$ cat config.mk
export PLATFORM = asap7
export DESIGN_NAME = ram8_arbiter
export DESIGN_NICKNAME = d
export VERILOG_FILES = /design/src/rtl/ram8_arbiter_pkg.sv /design/src/rtl/ram8_arbiter.sv
export SDC_FILE = /design/constraint.sdc
export NUM_CORES = 1
export LEC_CHECK = 0
export BUFFER_PORTS_ARGS = -buffer_cell BUFx2_ASAP7_75t_R
export CAP_MARGIN = 20
export CELL_PAD_IN_SITES_DETAIL_PLACEMENT = 1
export CELL_PAD_IN_SITES_GLOBAL_PLACEMENT = 2
export CORE_UTILIZATION = 21
export CORNER = TC
export CTS_CLUSTER_DIAMETER = 25
export DETAILED_ROUTE_END_ITERATION = 8
export GPL_TIMING_DRIVEN = 0
export PLACE_DENSITY = 0.85
export SLEW_MARGIN = 20
export SYNTH_ARGS = -nofsm -noshare
export SYNTH_HDL_FRONTEND = slang
export SYNTH_SLANG_ARGS = --single-unit
export TNS_END_PERCENT = 50
$ cat constraint.sdc
# times in ps, capacitances in fF
create_clock -name clk -period 305 [get_ports clk]
set_input_delay 0 -clock clk [delete_from_list [all_inputs] [get_ports clk]]
set_output_delay 0 -clock clk [all_outputs]
set_load 10 [all_outputs]
$ cat src/rtl/ram8_arbiter_pkg.sv
// Shared constants for the two-port RAM arbiter: port indices, burst limit
// default and the burst counter width.
package ram8_arbiter_pkg;

  localparam logic        PORT_CPU      = 1'b0;
  localparam logic        PORT_DMA      = 1'b1;
  localparam int unsigned MAX_BURST_DEF = 4;
  localparam int unsigned BURST_W       = 4;

  typedef enum logic [1:0] {
    ST_IDLE = 2'd0,
    ST_OWN0 = 2'd1,
    ST_OWN1 = 2'd2
  } arb_state_e;

endpackage

$ cat src/rtl/ram8_arbiter.sv
// Two-port arbiter in front of a single-port synchronous 8x256 RAM.
// Combinational grant with bounded bursts and round-robin tie-break.
//
// state   | meaning
// ST_IDLE | no grant in the previous cycle
// ST_OWN0 | port 0 (CPU) was granted in the previous cycle
// ST_OWN1 | port 1 (loader/DMA) was granted in the previous cycle
module ram8_arbiter
  import ram8_arbiter_pkg::*;
#(
  parameter int unsigned MAX_BURST = MAX_BURST_DEF
) (
  input  logic       clk,
  input  logic       rst_n,
  input  logic       req0,
  input  logic       req1,
  input  logic       we0,
  input  logic       we1,
  input  logic [7:0] addr0,
  input  logic [7:0] addr1,
  input  logic [7:0] di0,
  input  logic [7:0] di1,
  output logic       gnt0,
  output logic       gnt1,
  output logic       rvalid0,
  output logic       rvalid1,
  output logic [7:0] rdata,
  output logic [7:0] mem_addr,
  output logic [7:0] mem_di,
  output logic       mem_we,
  input  logic [7:0] mem_do
);

  localparam logic [BURST_W-1:0] MAX_B = BURST_W'(MAX_BURST);

  arb_state_e         state_q, state_d;
  logic               last_winner_q, last_winner_d;
  logic [BURST_W-1:0] burst_q, burst_d;
  logic               rvalid0_q, rvalid0_d;
  logic               rvalid1_q, rvalid1_d;
  logic               gnt0_c, gnt1_c;

  always_ff @(posedge clk or negedge rst_n) begin
    if (!rst_n) begin
      state_q       <= ST_IDLE;
      last_winner_q <= PORT_DMA;
      burst_q       <= '0;
      rvalid0_q     <= 1'b0;
      rvalid1_q     <= 1'b0;
    end else begin
      state_q       <= state_d;
      last_winner_q <= last_winner_d;
      burst_q       <= burst_d;
      rvalid0_q     <= rvalid0_d;
      rvalid1_q     <= rvalid1_d;
    end
  end

  always_comb begin
    gnt0_c = 1'b0;
    gnt1_c = 1'b0;
    if (req0 && !req1) begin
      gnt0_c = 1'b1;
    end else if (req1 && !req0) begin
      gnt1_c = 1'b1;
    end else if (req0 && req1) begin
      // Owner keeps the RAM until its burst allowance runs out.
      if (state_q == ST_OWN0 && burst_q < MAX_B) begin
        gnt0_c = 1'b1;
      end else if (state_q == ST_OWN1 && burst_q < MAX_B) begin
        gnt1_c = 1'b1;
      end else if (last_winner_q == PORT_DMA) begin
        gnt0_c = 1'b1;
      end else begin
        gnt1_c = 1'b1;
      end
    end
  end

  always_comb begin
    state_d       = ST_IDLE;
    last_winner_d = last_winner_q;
    burst_d       = '0;
    rvalid0_d     = gnt0_c && !we0;
    rvalid1_d     = gnt1_c && !we1;
    if (gnt0_c) begin
      state_d       = ST_OWN0;
      last_winner_d = PORT_CPU;
      if (state_q == ST_OWN0) begin
        burst_d = (burst_q >= MAX_B) ? MAX_B : burst_q + 1'b1;
      end else begin
        burst_d = 1;
      end
    end else if (gnt1_c) begin
      state_d       = ST_OWN1;
      last_winner_d = PORT_DMA;
      if (state_q == ST_OWN1) begin
        burst_d = (burst_q >= MAX_B) ? MAX_B : burst_q + 1'b1;
      end else begin
        burst_d = 1;
      end
    end
  end

  // Grants are combinational, so they are masked while reset is held.
  assign gnt0 = gnt0_c && rst_n;
  assign gnt1 = gnt1_c && rst_n;

  always_comb begin
    mem_addr = '0;
    mem_di   = '0;
    mem_we   = 1'b0;
    if (gnt0) begin
      mem_addr = addr0;
      mem_di   = di0;
      mem_we   = we0;
    end else if (gnt1) begin
      mem_addr = addr1;
      mem_di   = di1;
      mem_we   = we1;
    end
  end

  assign rvalid0 = rvalid0_q;
  assign rvalid1 = rvalid1_q;
  assign rdata   = mem_do;

endmodule

$ cat asap7_excerpts/config.mk
# From asap7/config.mk (excerpt)
# The design's config.mk overrides what is set with ?=.
export DONT_USE_CELLS          = *x1p*_ASAP7* *xp*_ASAP7*
export DONT_USE_CELLS          += SDF* ICG*
export IO_PLACER_H             ?= M4
export IO_PLACER_V             ?= M5
export PLACE_DENSITY ?= 0.60
export MIN_ROUTING_LAYER       ?= M2
export MIN_CLK_ROUTING_LAYER   ?= M4
export MAX_ROUTING_LAYER       ?= M7
$ cat asap7_excerpts/tech.lef
# From asap7/lef/asap7_tech_1x_201209.lef (excerpt)
LAYER M1
  TYPE ROUTING ;
  DIRECTION VERTICAL ;
  PITCH 0.036 ;
  WIDTH 0.018 ;
END M1
LAYER M2
  TYPE ROUTING ;
  DIRECTION HORIZONTAL ;
  WIDTH 0.018 ;
  PITCH 0.045 0.036 ;
END M2
LAYER M3
  TYPE ROUTING ;
  DIRECTION VERTICAL ;
  PITCH 0.036 ;
  WIDTH 0.018 ;
END M3
LAYER M4
  TYPE ROUTING ;
  DIRECTION HORIZONTAL ;
  PITCH 0.048 ;
  WIDTH 0.024 ;
END M4
LAYER M5
  TYPE ROUTING ;
  DIRECTION VERTICAL ;
  PITCH 0.048 ;
  WIDTH 0.024 ;
END M5
LAYER M6
  TYPE ROUTING ;
  DIRECTION HORIZONTAL ;
  PITCH 0.064 ;
  WIDTH 0.032 ;
END M6
LAYER M7
  TYPE ROUTING ;
  DIRECTION VERTICAL ;
  PITCH 0.064 ;
  WIDTH 0.032 ;
  TYPE ROUTING ;
  DIRECTION VERTICAL ;
END M7
# From asap7/lef/asap7sc7p5t_28_R_1x_220121a.lef (excerpt)
SITE asap7sc7p5t
  CLASS CORE ;
  SIZE 0.054 BY 0.270 ;
END asap7sc7p5t
$ cat asap7_excerpts/setRC.tcl
# From asap7/setRC.tcl (excerpt)
# Resistance in kohm and capacitance in fF, per um of wire. Final timing uses extracted values instead.
set_layer_rc -layer M2 -resistance 4.62311E-02 -capacitance 1.84542E-01
set_layer_rc -layer M3 -resistance 3.63251E-02 -capacitance 1.53955E-01
set_layer_rc -layer M4 -resistance 2.03083E-02 -capacitance 1.89434E-01
set_layer_rc -layer M5 -resistance 1.93005E-02 -capacitance 1.71593E-01
set_layer_rc -layer M6 -resistance 1.18619E-02 -capacitance 1.76146E-01
set_layer_rc -layer M7 -resistance 1.25311E-02 -capacitance 1.47030E-01
set_wire_rc -signal -resistance 3.23151E-02 -capacitance 1.73323E-01
set_wire_rc -clock -resistance 5.13971E-02 -capacitance 1.44549E-01
$ cat asap7_excerpts/cells.lib
/* An excerpt, not the whole library; the values are those that the flow read. It holds, for a
   selection of cell families, the type with the most total area after synthesis. It also covers
   part of the worst setup path after layout. Delay tables are given for some arcs of that path, cut
   to the rows and columns near its slews and loads. Where several tables fit an arc's edges, the
   slowest sets its delay; tables that set no delay on this path are left out. All files have the
   units and conditions of the first. Other cells, attributes and tables are omitted. */
/* asap7/lib/NLDM/asap7sc7p5t_AO_RVT_TT_nldm_211120.lib.gz */
library (asap7sc7p5t_AO_RVT_TT_nldm_211120) {
  delay_model : table_lookup;
  capacitive_load_unit (1,ff);
  leakage_power_unit : "1pW";
  time_unit : "1ps";
  voltage_unit : "1V";
  nom_temperature : 25;
  nom_voltage : 0.7;
  operating_conditions (PVT_0P7V_25C) {
    process : 1;
    temperature : 25;
    voltage : 0.7;
  }
  lu_table_template (delay_template_7x7_x1) {
    variable_1 : input_net_transition;
    variable_2 : total_output_net_capacitance;
  }
  cell (AO32x1_ASAP7_75t_R) {
    area : 0.11664;
    leakage_power () {
      value : 118.948;
    }
    pin (Y) {
      direction : output;
      function : "(A1 * A2 * A3) + (B1 * B2)";
      timing () {
        related_pin : "A3";
        timing_sense : positive_unate;
        timing_type : combinational;
        when : "(A1 * A2 * B1 * !B2)";
        cell_rise (delay_template_7x7_x1) {
          index_1 ("10, 20, 40");
          index_2 ("0.72, 1.44");
          values ( \
            "24.0355, 27.7982", \
            "25.7983, 29.5538", \
            "28.7988, 32.5942" \
          );
        }
      }
    }
    pin (A1) {
      direction : input;
      capacitance : 0.502399;
    }
    pin (A2) {
      direction : input;
      capacitance : 0.416872;
    }
    pin (A3) {
      direction : input;
      capacitance : 0.465327;
    }
    pin (B1) {
      direction : input;
      capacitance : 0.443051;
    }
    pin (B2) {
      direction : input;
      capacitance : 0.401133;
    }
  }
  cell (AOI211x1_ASAP7_75t_R) {
    area : 0.17496;
    pin (Y) {
      direction : output;
      function : "(!A1 * !B * !C) + (!A2 * !B * !C)";
      timing () {
        related_pin : "A2";
        timing_sense : negative_unate;
        timing_type : combinational;
        cell_fall (delay_template_7x7_x1) {
          index_1 ("20, 40");
          index_2 ("0.72, 1.44, 2.88");
          values ( \
            "19.4833, 23.7347, 32.1728", \
            "25.1845, 30.3451, 38.8025" \
          );
        }
      }
      timing () {
        related_pin : "C";
        timing_sense : negative_unate;
        timing_type : combinational;
        when : "(!A1 * A2 * !B)";
        cell_rise (delay_template_7x7_x1) {
          index_1 ("20, 40");
          index_2 ("1.44, 2.88, 5.76, 11.52");
          values ( \
            "20.7176, 29.0592, 45.8509, 79.2065", \
            "26.1883, 35.379, 52.1181, 85.2493" \
          );
        }
      }
    }
    pin (A1) {
      direction : input;
      capacitance : 0.821352;
    }
    pin (A2) {
      direction : input;
      capacitance : 0.905058;
    }
    pin (B) {
      direction : input;
      capacitance : 0.880672;
    }
    pin (C) {
      direction : input;
      capacitance : 0.96419;
    }
  }
}
/* asap7/lib/NLDM/asap7sc7p5t_INVBUF_RVT_TT_nldm_220122.lib.gz */
library (asap7sc7p5t_INVBUF_RVT_TT_nldm_211120) {
  lu_table_template (delay_template_7x7_x1) {
    variable_1 : input_net_transition;
    variable_2 : total_output_net_capacitance;
  }
  cell (BUFx2_ASAP7_75t_R) {
    area : 0.0729;
    leakage_power () {
      value : 136.426;
    }
    pin (Y) {
      direction : output;
      function : "A";
    }
    pin (A) {
      direction : input;
      capacitance : 0.534279;
    }
  }
  cell (BUFx3_ASAP7_75t_R) {
    area : 0.08748;
    pin (Y) {
      direction : output;
      function : "A";
      timing () {
        related_pin : "A";
        timing_sense : positive_unate;
        timing_type : combinational;
        cell_rise (delay_template_7x7_x1) {
          index_1 ("10, 20, 40, 80");
          index_2 ("5.76, 11.52, 23.04");
          values ( \
            "23.7218, 31.6066, 46.9681", \
            "26.961, 34.7612, 50.1283", \
            "32.3295, 40.228, 55.5787", \
            "39.5581, 47.4627, 62.842" \
          );
        }
      }
    }
    pin (A) {
      direction : input;
      capacitance : 0.62959;
    }
  }
  cell (INVx1_ASAP7_75t_R) {
    area : 0.04374;
    leakage_power () {
      value : 51.1588;
    }
    pin (Y) {
      direction : output;
      function : "!A";
    }
    pin (A) {
      direction : input;
      capacitance : 0.619928;
    }
  }
}
/* asap7/lib/NLDM/asap7sc7p5t_SEQ_RVT_TT_nldm_220123.lib */
library (asap7sc7p5t_SEQ_RVT_TT_nldm_220123) {
  lu_table_template (delay_template_7x7) {
    variable_1 : input_net_transition;
    variable_2 : total_output_net_capacitance;
  }
  cell (DFFASRHQNx1_ASAP7_75t_R) {
    area : 0.37908;
    leakage_power () {
      value : 288.555;
    }
    pin (QN) {
      direction : output;
      function : "IQN";
      timing () {
        related_pin : "CLK";
        timing_sense : non_unate;
        timing_type : rising_edge;
        cell_fall (delay_template_7x7) {
          index_1 ("10, 20");
          index_2 ("2.88, 5.76, 11.52");
          values ( \
            "68.9454, 82.3745, 103.994", \
            "72.3062, 85.7377, 107.359" \
          );
        }
      }
    }
    pin (CLK) {
      direction : input;
      capacitance : 0.462899;
    }
    pin (D) {
      direction : input;
      capacitance : 0.561679;
    }
    pin (RESETN) {
      direction : input;
      capacitance : 0.73979;
    }
    pin (SETN) {
      direction : input;
      capacitance : 1.07945;
    }
    ff (IQN,IQNN) {
      clear : "!SETN";
      clocked_on : "CLK";
      next_state : "!D";
      preset : "!RESETN";
    }
  }
}
/* asap7/lib/NLDM/asap7sc7p5t_SIMPLE_RVT_TT_nldm_211120.lib.gz */
library (asap7sc7p5t_SIMPLE_RVT_TT_nldm_211120) {
  lu_table_template (delay_template_7x7_x1) {
    variable_1 : input_net_transition;
    variable_2 : total_output_net_capacitance;
  }
  cell (AND2x2_ASAP7_75t_R) {
    area : 0.08748;
    leakage_power () {
      value : 149.786;
    }
    pin (Y) {
      direction : output;
      function : "(A * B)";
    }
    pin (A) {
      direction : input;
      capacitance : 0.483326;
    }
    pin (B) {
      direction : input;
      capacitance : 0.526322;
    }
  }
  cell (NAND2x1_ASAP7_75t_R) {
    area : 0.08748;
    pin (Y) {
      direction : output;
      function : "(!A) + (!B)";
      timing () {
        related_pin : "A";
        timing_sense : negative_unate;
        timing_type : combinational;
        cell_rise (delay_template_7x7_x1) {
          index_1 ("40, 80, 160");
          index_2 ("1.44, 2.88, 5.76");
          values ( \
            "25.3203, 32.1452, 43.7216", \
            "34.8475, 43.9521, 58.3469", \
            "48.1528, 60.5689, 80.4883" \
          );
        }
      }
    }
    pin (A) {
      direction : input;
      capacitance : 0.990183;
    }
    pin (B) {
      direction : input;
      capacitance : 0.990331;
    }
  }
}
* Word-level counts from Yosys, hierarchy flattened
Cells that the tools add are included.
** Word-level totals
- Register bits :: 9
- Input port bits :: 46
- Output and inout bits :: 29
- Logic and storage cells :: 51
** Operators by class
- $add $sub $neg :: 1
- $lt $le $gt $ge :: 2
- Equal/unequal tests :: 2
- Muxes and demuxes :: 27
- Reductions and logical operators :: 14
** Operator list (count)
- $mux W8 :: 4
- $mux W4 :: 5
- $mux W1 :: 16
- $logic_and A1 B1 Y1 :: 9
- $add A4 B1 Y4 const B :: 1
- $ge A4 B3 Y1 const B :: 1
- $logic_not A1 Y1 :: 4
- $lt A4 B3 Y1 const B :: 1
- $mux W2 :: 2
- $eq A2 B1 Y1 const B :: 1
- $eq A2 B2 Y1 const B :: 1
- $reduce_bool A2 Y1 :: 1

* Logic depth before layout (Yosys ltp)
- Depth after elaboration :: 10
- Depth in mapped cells :: 5
- Mapped depth without buffers :: 4

* Least setup slack after synthesis
OpenSTA, ideal clock, no wires.
- Path kind :: register -> output
- From :: reg state_q[1]
- To :: out mem_addr[0]
- Arrival time :: 252.9 ps
- Data required time :: 305.0 ps
- Slack :: 52.1 ps
- Cell stages (with the launch flop) :: 6
- Path buffers :: 1
- Cells stage by stage :: DFFASRHQNx1 -> NAND2x1 -> AOI211x1 -> AOI211x1 -> BUFx3 -> AO32x1
** On the way
- Cells in the longest elaborated chain, start to end :: 10
- Elaborated cells on any way between the ends :: 18
- Classes of those cells :: 2 x eq/ne; 12 x mux; 4 x reduce/logical
** RTL lines
- from (decl) :: line ram8_arbiter.sv:36 : arb_state_e state_q, state_d;
- from (signal assigned) :: line ram8_arbiter.sv:51 : state_q <= state_d;
- $eq A2 B2 Y1 :: line ram8_arbiter.sv:70 : end else if (state_q == ST_OWN1 && burst_q < MAX_B) begin
- $logic_and A1 B1 Y1 :: line ram8_arbiter.sv:70
- $mux W1 :: line ram8_arbiter.sv:70
- $mux W1 :: line ram8_arbiter.sv:68 : if (state_q == ST_OWN0 && burst_q < MAX_B) begin
- $mux W1 :: line ram8_arbiter.sv:66 : end else if (req0 && req1) begin
- $mux W1 :: line ram8_arbiter.sv:64 : end else if (req1 && !req0) begin
- $mux W1 :: line ram8_arbiter.sv:62 : if (req0 && !req1) begin
- $logic_and A1 B1 Y1 :: line ram8_arbiter.sv:107 : assign gnt1 = gnt1_c && rst_n;
- $mux W8 :: line ram8_arbiter.sv:117 : end else if (gnt1) begin
- $mux W8 (*) :: line ram8_arbiter.sv:113 : if (gnt0) begin
- to (decl) :: line ram8_arbiter.sv:28 : output logic [7:0] mem_addr,
Mark *: on every way between the ends. The rest lies on a longest branch, timed or not.

* Worst setup path in the final report
- From :: reg state_q[1]
- To :: out mem_addr[4]
The elaborated chain is that of the path after synthesis.

* Cells and area after synthesis, for the excerpt's cell types
** Cells by type
- DFFASRHQNx1 :: count 8, area of all instances 3.033 um^2
- AND2x2 :: count 23, area of all instances 2.012 um^2
- AO32x1 :: count 17, area of all instances 1.983 um^2
- BUFx2 :: count 12, area of all instances 0.875 um^2
- AOI211x1 :: count 2, area of all instances 0.350 um^2
- INVx1 :: count 8, area of all instances 0.350 um^2
- BUFx3 :: count 2, area of all instances 0.175 um^2
- NAND2x1 :: count 2, area of all instances 0.175 um^2
- types not in the excerpt (14) :: count 20, area of all instances 2.172 um^2
- total :: count 94, area of all instances 11.125 um^2

* Slew, load and delay along the final worst setup path
With extracted wires. A load is pins plus wire; the timer also models wire resistance, so a delay can differ from the table's value at that load.
** Launch
- Path kind :: register -> output
- Launch clock arrival :: 37.2 ps
** Arc by arc
- DFFASRHQNx1 :: timing arc CLK to QN, edges rise to fall, wire delay to the input 0.0 ps, input transition 15.5 ps, fanout 3, load 3.63 fF, arc delay 74.2 ps
- NAND2x1 :: timing arc A to Y, edges fall to rise, wire delay to the input 0.2 ps, input transition 44.0 ps, fanout 2, load 2.07 fF, arc delay 29.3 ps
- AOI211x1 :: timing arc A2 to Y, edges rise to fall, wire delay to the input 0.2 ps, input transition 31.9 ps, fanout 1, load 1.01 fF, arc delay 24.8 ps
- AOI211x1 :: timing arc C to Y, edges fall to rise, wire delay to the input 0.1 ps, input transition 29.8 ps, fanout 4, load 2.99 fF, arc delay 32.7 ps
- BUFx3 :: timing arc A to Y, edges rise to rise, wire delay to the input 0.3 ps, input transition 49.7 ps, fanout 10, load 6.49 fF, arc delay 34.8 ps
- AO32x1 :: timing arc A3 to Y, edges rise to rise, wire delay to the input 0.5 ps, input transition 24.7 ps, fanout 1, load 0.80 fF, arc delay 26.9 ps
- BUFx3 :: timing arc A to Y, edges rise to rise, wire delay to the input 0.1 ps, input transition 14.6 ps, fanout 1, load 10.14 fF, arc delay 30.7 ps
** End of the path
- Arrival time :: 292.7 ps
- Data required time :: 305.0 ps
- Slack :: 12.3 ps

==> run_summary.xml <==
<?xml version="1.0" encoding="UTF-8"?>
<metrics>
  <group name="status">
    <metric name="status" unit="">finished clean</metric>
  </group>
  <group name="drt">
    <metric name="detail_route.iter0.violations" unit="">25</metric>
    <metric name="vias_per_cell" unit="">5.30</metric>
    <metric name="routed-wl-m4" unit="um">49</metric>
    <metric name="antenna_left" unit="">0</metric>
    <metric name="wirelength_m2" unit="um">117</metric>
    <metric name="wl_m3" unit="um">172</metric>
    <metric name="route.detailed.drc" unit="">0</metric>
    <metric name="totalWireLength" unit="um">383</metric>
    <metric name="wire_per_inst" unit="um">1.68</metric>
    <metric name="first_pass_iters" unit="">3</metric>
    <metric name="dr_total_vias" unit="">1209</metric>
  </group>
  <group name="critical_path">
    <metric name="worst_setup_path_end_kind" unit="">output pin</metric>
    <metric name="worst_setup_path_start_kind" unit="">flop</metric>
    <metric name="critical_path_required" unit="ps">305</metric>
    <metric name="ff2ff_path_depth" unit="">5</metric>
    <metric name="critPathKind" unit="">reg2out</metric>
    <metric name="worst-endpoint-arrival" unit="ps">293</metric>
    <metric name="worst-path-max-fanout" unit="">10</metric>
  </group>
  <group name="finish">
    <metric name="final_nets" unit="">224</metric>
    <metric name="final_layout_size_suffix_gt1_frac" unit="">0.670</metric>
    <metric name="sequential_cell_area" unit="sq um">3.03</metric>
    <metric name="final.fill_count" unit="">346</metric>
    <metric name="area_growth" unit="%">71.7</metric>
    <metric name="diodes" unit="">0</metric>
    <metric name="multiInputGateArea" unit="sq um">6.43</metric>
    <metric name="mostFrequentLayoutCell" unit="">BUFx2</metric>
    <metric name="final_cell_mix" unit="">70 x BUFx2, 23 x AND2x2, 17 x AO32x1</metric>
  </group>
  <group name="hold_path">
    <metric name="hp-class" unit="">in2reg</metric>
    <metric name="hold-path-cell-count" unit="">4</metric>
  </group>
  <group name="sta">
    <metric name="timing.final.crit_period" unit="ps">293</metric>
    <metric name="layout_setup_ws" unit="ps">12.3</metric>
    <metric name="max_slew.worst_pin.slew" unit="ps">55.5</metric>
    <metric name="finClkSkew" unit="ps">2.55</metric>
    <metric name="maxSlewViolCount" unit="">0</metric>
    <metric name="min_period_over_period" unit="">0.960</metric>
    <metric name="hold_fails_final_rpt" unit="">0</metric>
    <metric name="maxSlewHeadroom" unit="">0.827</metric>
    <metric name="fmax" unit="MHz">3420</metric>
    <metric name="rsz0062_at_grt" unit="">true</metric>
    <metric name="final-setup-viol-count" unit="">0</metric>
  </group>
  <group name="global_routing">
    <metric name="vias_in_the_first_global_route" unit="">1346</metric>
    <metric name="first_pass_grt_wire_length" unit="um">599</metric>
    <metric name="global_route.usage.total" unit="">0.0541</metric>
    <metric name="pin_count_of_the_biggest_net_entering_global_routing" unit="">11</metric>
    <metric name="global_route.overflow_total" unit="">0</metric>
  </group>
  <group name="power">
    <metric name="power.total" unit="W">0.000141</metric>
    <metric name="total_switching_power" unit="W">0.0000670</metric>
    <metric name="netSwitchingFraction" unit="">0.474</metric>
    <metric name="clockPowerShare" unit="">0.140</metric>
    <metric name="vdd_ir_drop_max" unit="mV">1.38</metric>
    <metric name="powerDensity" unit="nW/um^2">7400</metric>
    <metric name="share_comb_of_total_power" unit="">0.642</metric>
    <metric name="leakage_power_summed_over_all_cells" unit="nW">15.6</metric>
    <metric name="p_int" unit="W">0.0000744</metric>
    <metric name="seq_power_share" unit="">0.217</metric>
  </group>
  <group name="synth">
    <metric name="postSynthRegisterBits" unit="">8</metric>
    <metric name="ys_warn_count" unit="">1</metric>
    <metric name="distinct_cell_type_count_of_the_synthesized_netlist" unit="">22</metric>
    <metric name="postSynthAreaPerCell" unit="sq um">0.118</metric>
    <metric name="synth-seq-area-share" unit="">0.273</metric>
    <metric name="synthCells" unit="">94</metric>
    <metric name="synth.cell_area" unit="sq um">11.1</metric>
  </group>
  <group name="die">
    <metric name="chipWidth" unit="um">9.28</metric>
    <metric name="core_area" unit="sq um">50.8</metric>
    <metric name="floorplan.io_pins" unit="">75</metric>
    <metric name="floorplan.rows" unit="">26</metric>
    <metric name="die_h" unit="um">9.28</metric>
    <metric name="design.die.area" unit="sq um">86.1</metric>
    <metric name="starting_density_of_the_core" unit="">0.219</metric>
  </group>
  <group name="clocking">
    <metric name="clkSlewWorstSetupHoldPaths" unit="ps">16</metric>
    <metric name="tritoncts_clock_tree" unit="">done</metric>
    <metric name="htree_levels" unit="">1</metric>
    <metric name="clock_sink_count" unit="">8</metric>
    <metric name="clock_tree.buffer_depth" unit="">2</metric>
    <metric name="numCtsBuffers" unit="">3</metric>
    <metric name="clk_latency" unit="ps">37</metric>
    <metric name="cts_root_buffer" unit="">BUFx2</metric>
  </group>
  <group name="placed_design">
    <metric name="place_ws" unit="ps">36.1</metric>
    <metric name="post-dp-hpwl" unit="um">326</metric>
    <metric name="numPortBuffers" unit="">66</metric>
    <metric name="gpl.final_weighted_congestion" unit="">0.523</metric>
  </group>
  <group name="run">
    <metric name="cap_violations" unit="">0</metric>
  </group>
</metrics>
## Yosys cell counts
| cell type | count | area [sq um] |
|---|---|---|
| OR3x1 | 4 | 0.350 |
| OA211x2 | 1 | 0.117 |
| AND2x2 | 23 | 2.01 |
| XOR2x2 | 1 | 0.160 |
| AOI21x1 | 2 | 0.233 |
| TIEHIx1 | 1 | 0.0437 |
| NAND2x1 | 2 | 0.175 |
| AOI211x1 | 2 | 0.350 |
| INVx1 | 8 | 0.350 |
| OA22x2 | 1 | 0.146 |
| DFFASRHQNx1 | 8 | 3.03 |
| BUFx2 | 12 | 0.875 |
| BUFx6f | 1 | 0.146 |
| OAI21x1 | 1 | 0.117 |
| AO21x1 | 1 | 0.0875 |
| AO22x1 | 1 | 0.131 |
| AO32x1 | 17 | 1.98 |
| NOR2x1 | 1 | 0.0875 |
| OA31x2 | 1 | 0.219 |
| INVx3 | 1 | 0.0729 |
| AND3x1 | 3 | 0.262 |
| BUFx3 | 2 | 0.175 |
## what timing repair did
action | in CTS | in global routing
pin swaps | 0 | 1
setup buffers | 2 | 0
endpoints found under the hold margin | 10 | 0
gates resized for setup | 0 | 30
setup endpoints to repair | 12 | 14
hold buffers | 4 | 0
## metrics by stage
stage / std cells / utilization / hold WS [ps] / TNS [ps] / instance area (sq um)
final: 228 / 0.376 / 3.86 / 0 / 19.1
after global routing: 228 / 0.376 / 3.44 / -1.59 / 19.1
after CTS: 228 / 0.363 / 3.62 / 0 / 18.4
after detailed placement: 219 / 0.350 / 8.53 / 0 / 17.8
after global placement: 219 / 0.350 / 8.00 / 0 / 17.8
after floorplan: 101 / - / -26.7 / 0 / 11.4
## critical path: stages (launching register included)
cell,delay (ps)
DFFASRHQNx1,74
NAND2x1,29
AOI211x1,25
AOI211x1,33
BUFx3,35
AO32x1,27
BUFx3,31
## sequential cells by signal, summed over array words and instances, names as in the netlist
name / count
rvalid1: 1
last_winner_q: 1
state_q: 2
rvalid0: 1
burst_q: 3
## area by class of cell
class / instances / area share
plain buffers: 15 / 0.0626
clock buffers: 3 / 0.0115
inverters: 9 / 0.0221
multi-input cells: 61 / 0.337
flip-flops and latches: 8 / 0.159
well taps: 52 / 0.0794
tie cells: 8 / 0.0183
repair buffers: 72 / 0.311
## final timing paths
| path | slack [ps] | end | start |
|---|---|---|---|
| worst max-delay path | 12 | mem_addr[4] | state_q[1] |
| worst max register to register | 75 | rvalid1 | state_q[1] |
| max in group asynchronous | 264 | last_winner_q | rst_n |
| min in group asynchronous | 7 | burst_q[0] | rst_n |
| worst min-delay path | 4 | rvalid0 | we0 |
| worst min register to register | 93 | burst_q[2] | burst_q[1] |
## logic make-up after synthesis
group,after synthesis,share of synthesized area
AND/OR/NAND/NOR,33,0.260
XOR/XNOR,1,0.0144
other,1,0.00393
buffers and inverters,24,0.145
flip-flops,8,0.273
AO/OA/AOI/OAI,27,0.304
## power groups by stage
stage	Combinational (W)	Sequential (W)	Clock, W
finish	0.0000908	0.0000308	0.0000198
global route	0.0000940	0.0000311	0.0000216
CTS	0.0000864	0.0000308	0.0000204
detailed placement	0.0000841	0.0000317	0
global placement	0.0000833	0.0000315	0
floorplan	0.0000625	0.0000312	0
## metal layers
metal	vias to the layer above	share of wire	GRT usage
M7	-	0	0
M4	40	0.13	0.0378
M6	0	0	0
M1	487	-	-
M5	0	0.11	0.0380
M3	94	0.45	0.0999
M2	588	0.31	0.0929
Power figures use the tool's default switching activity.
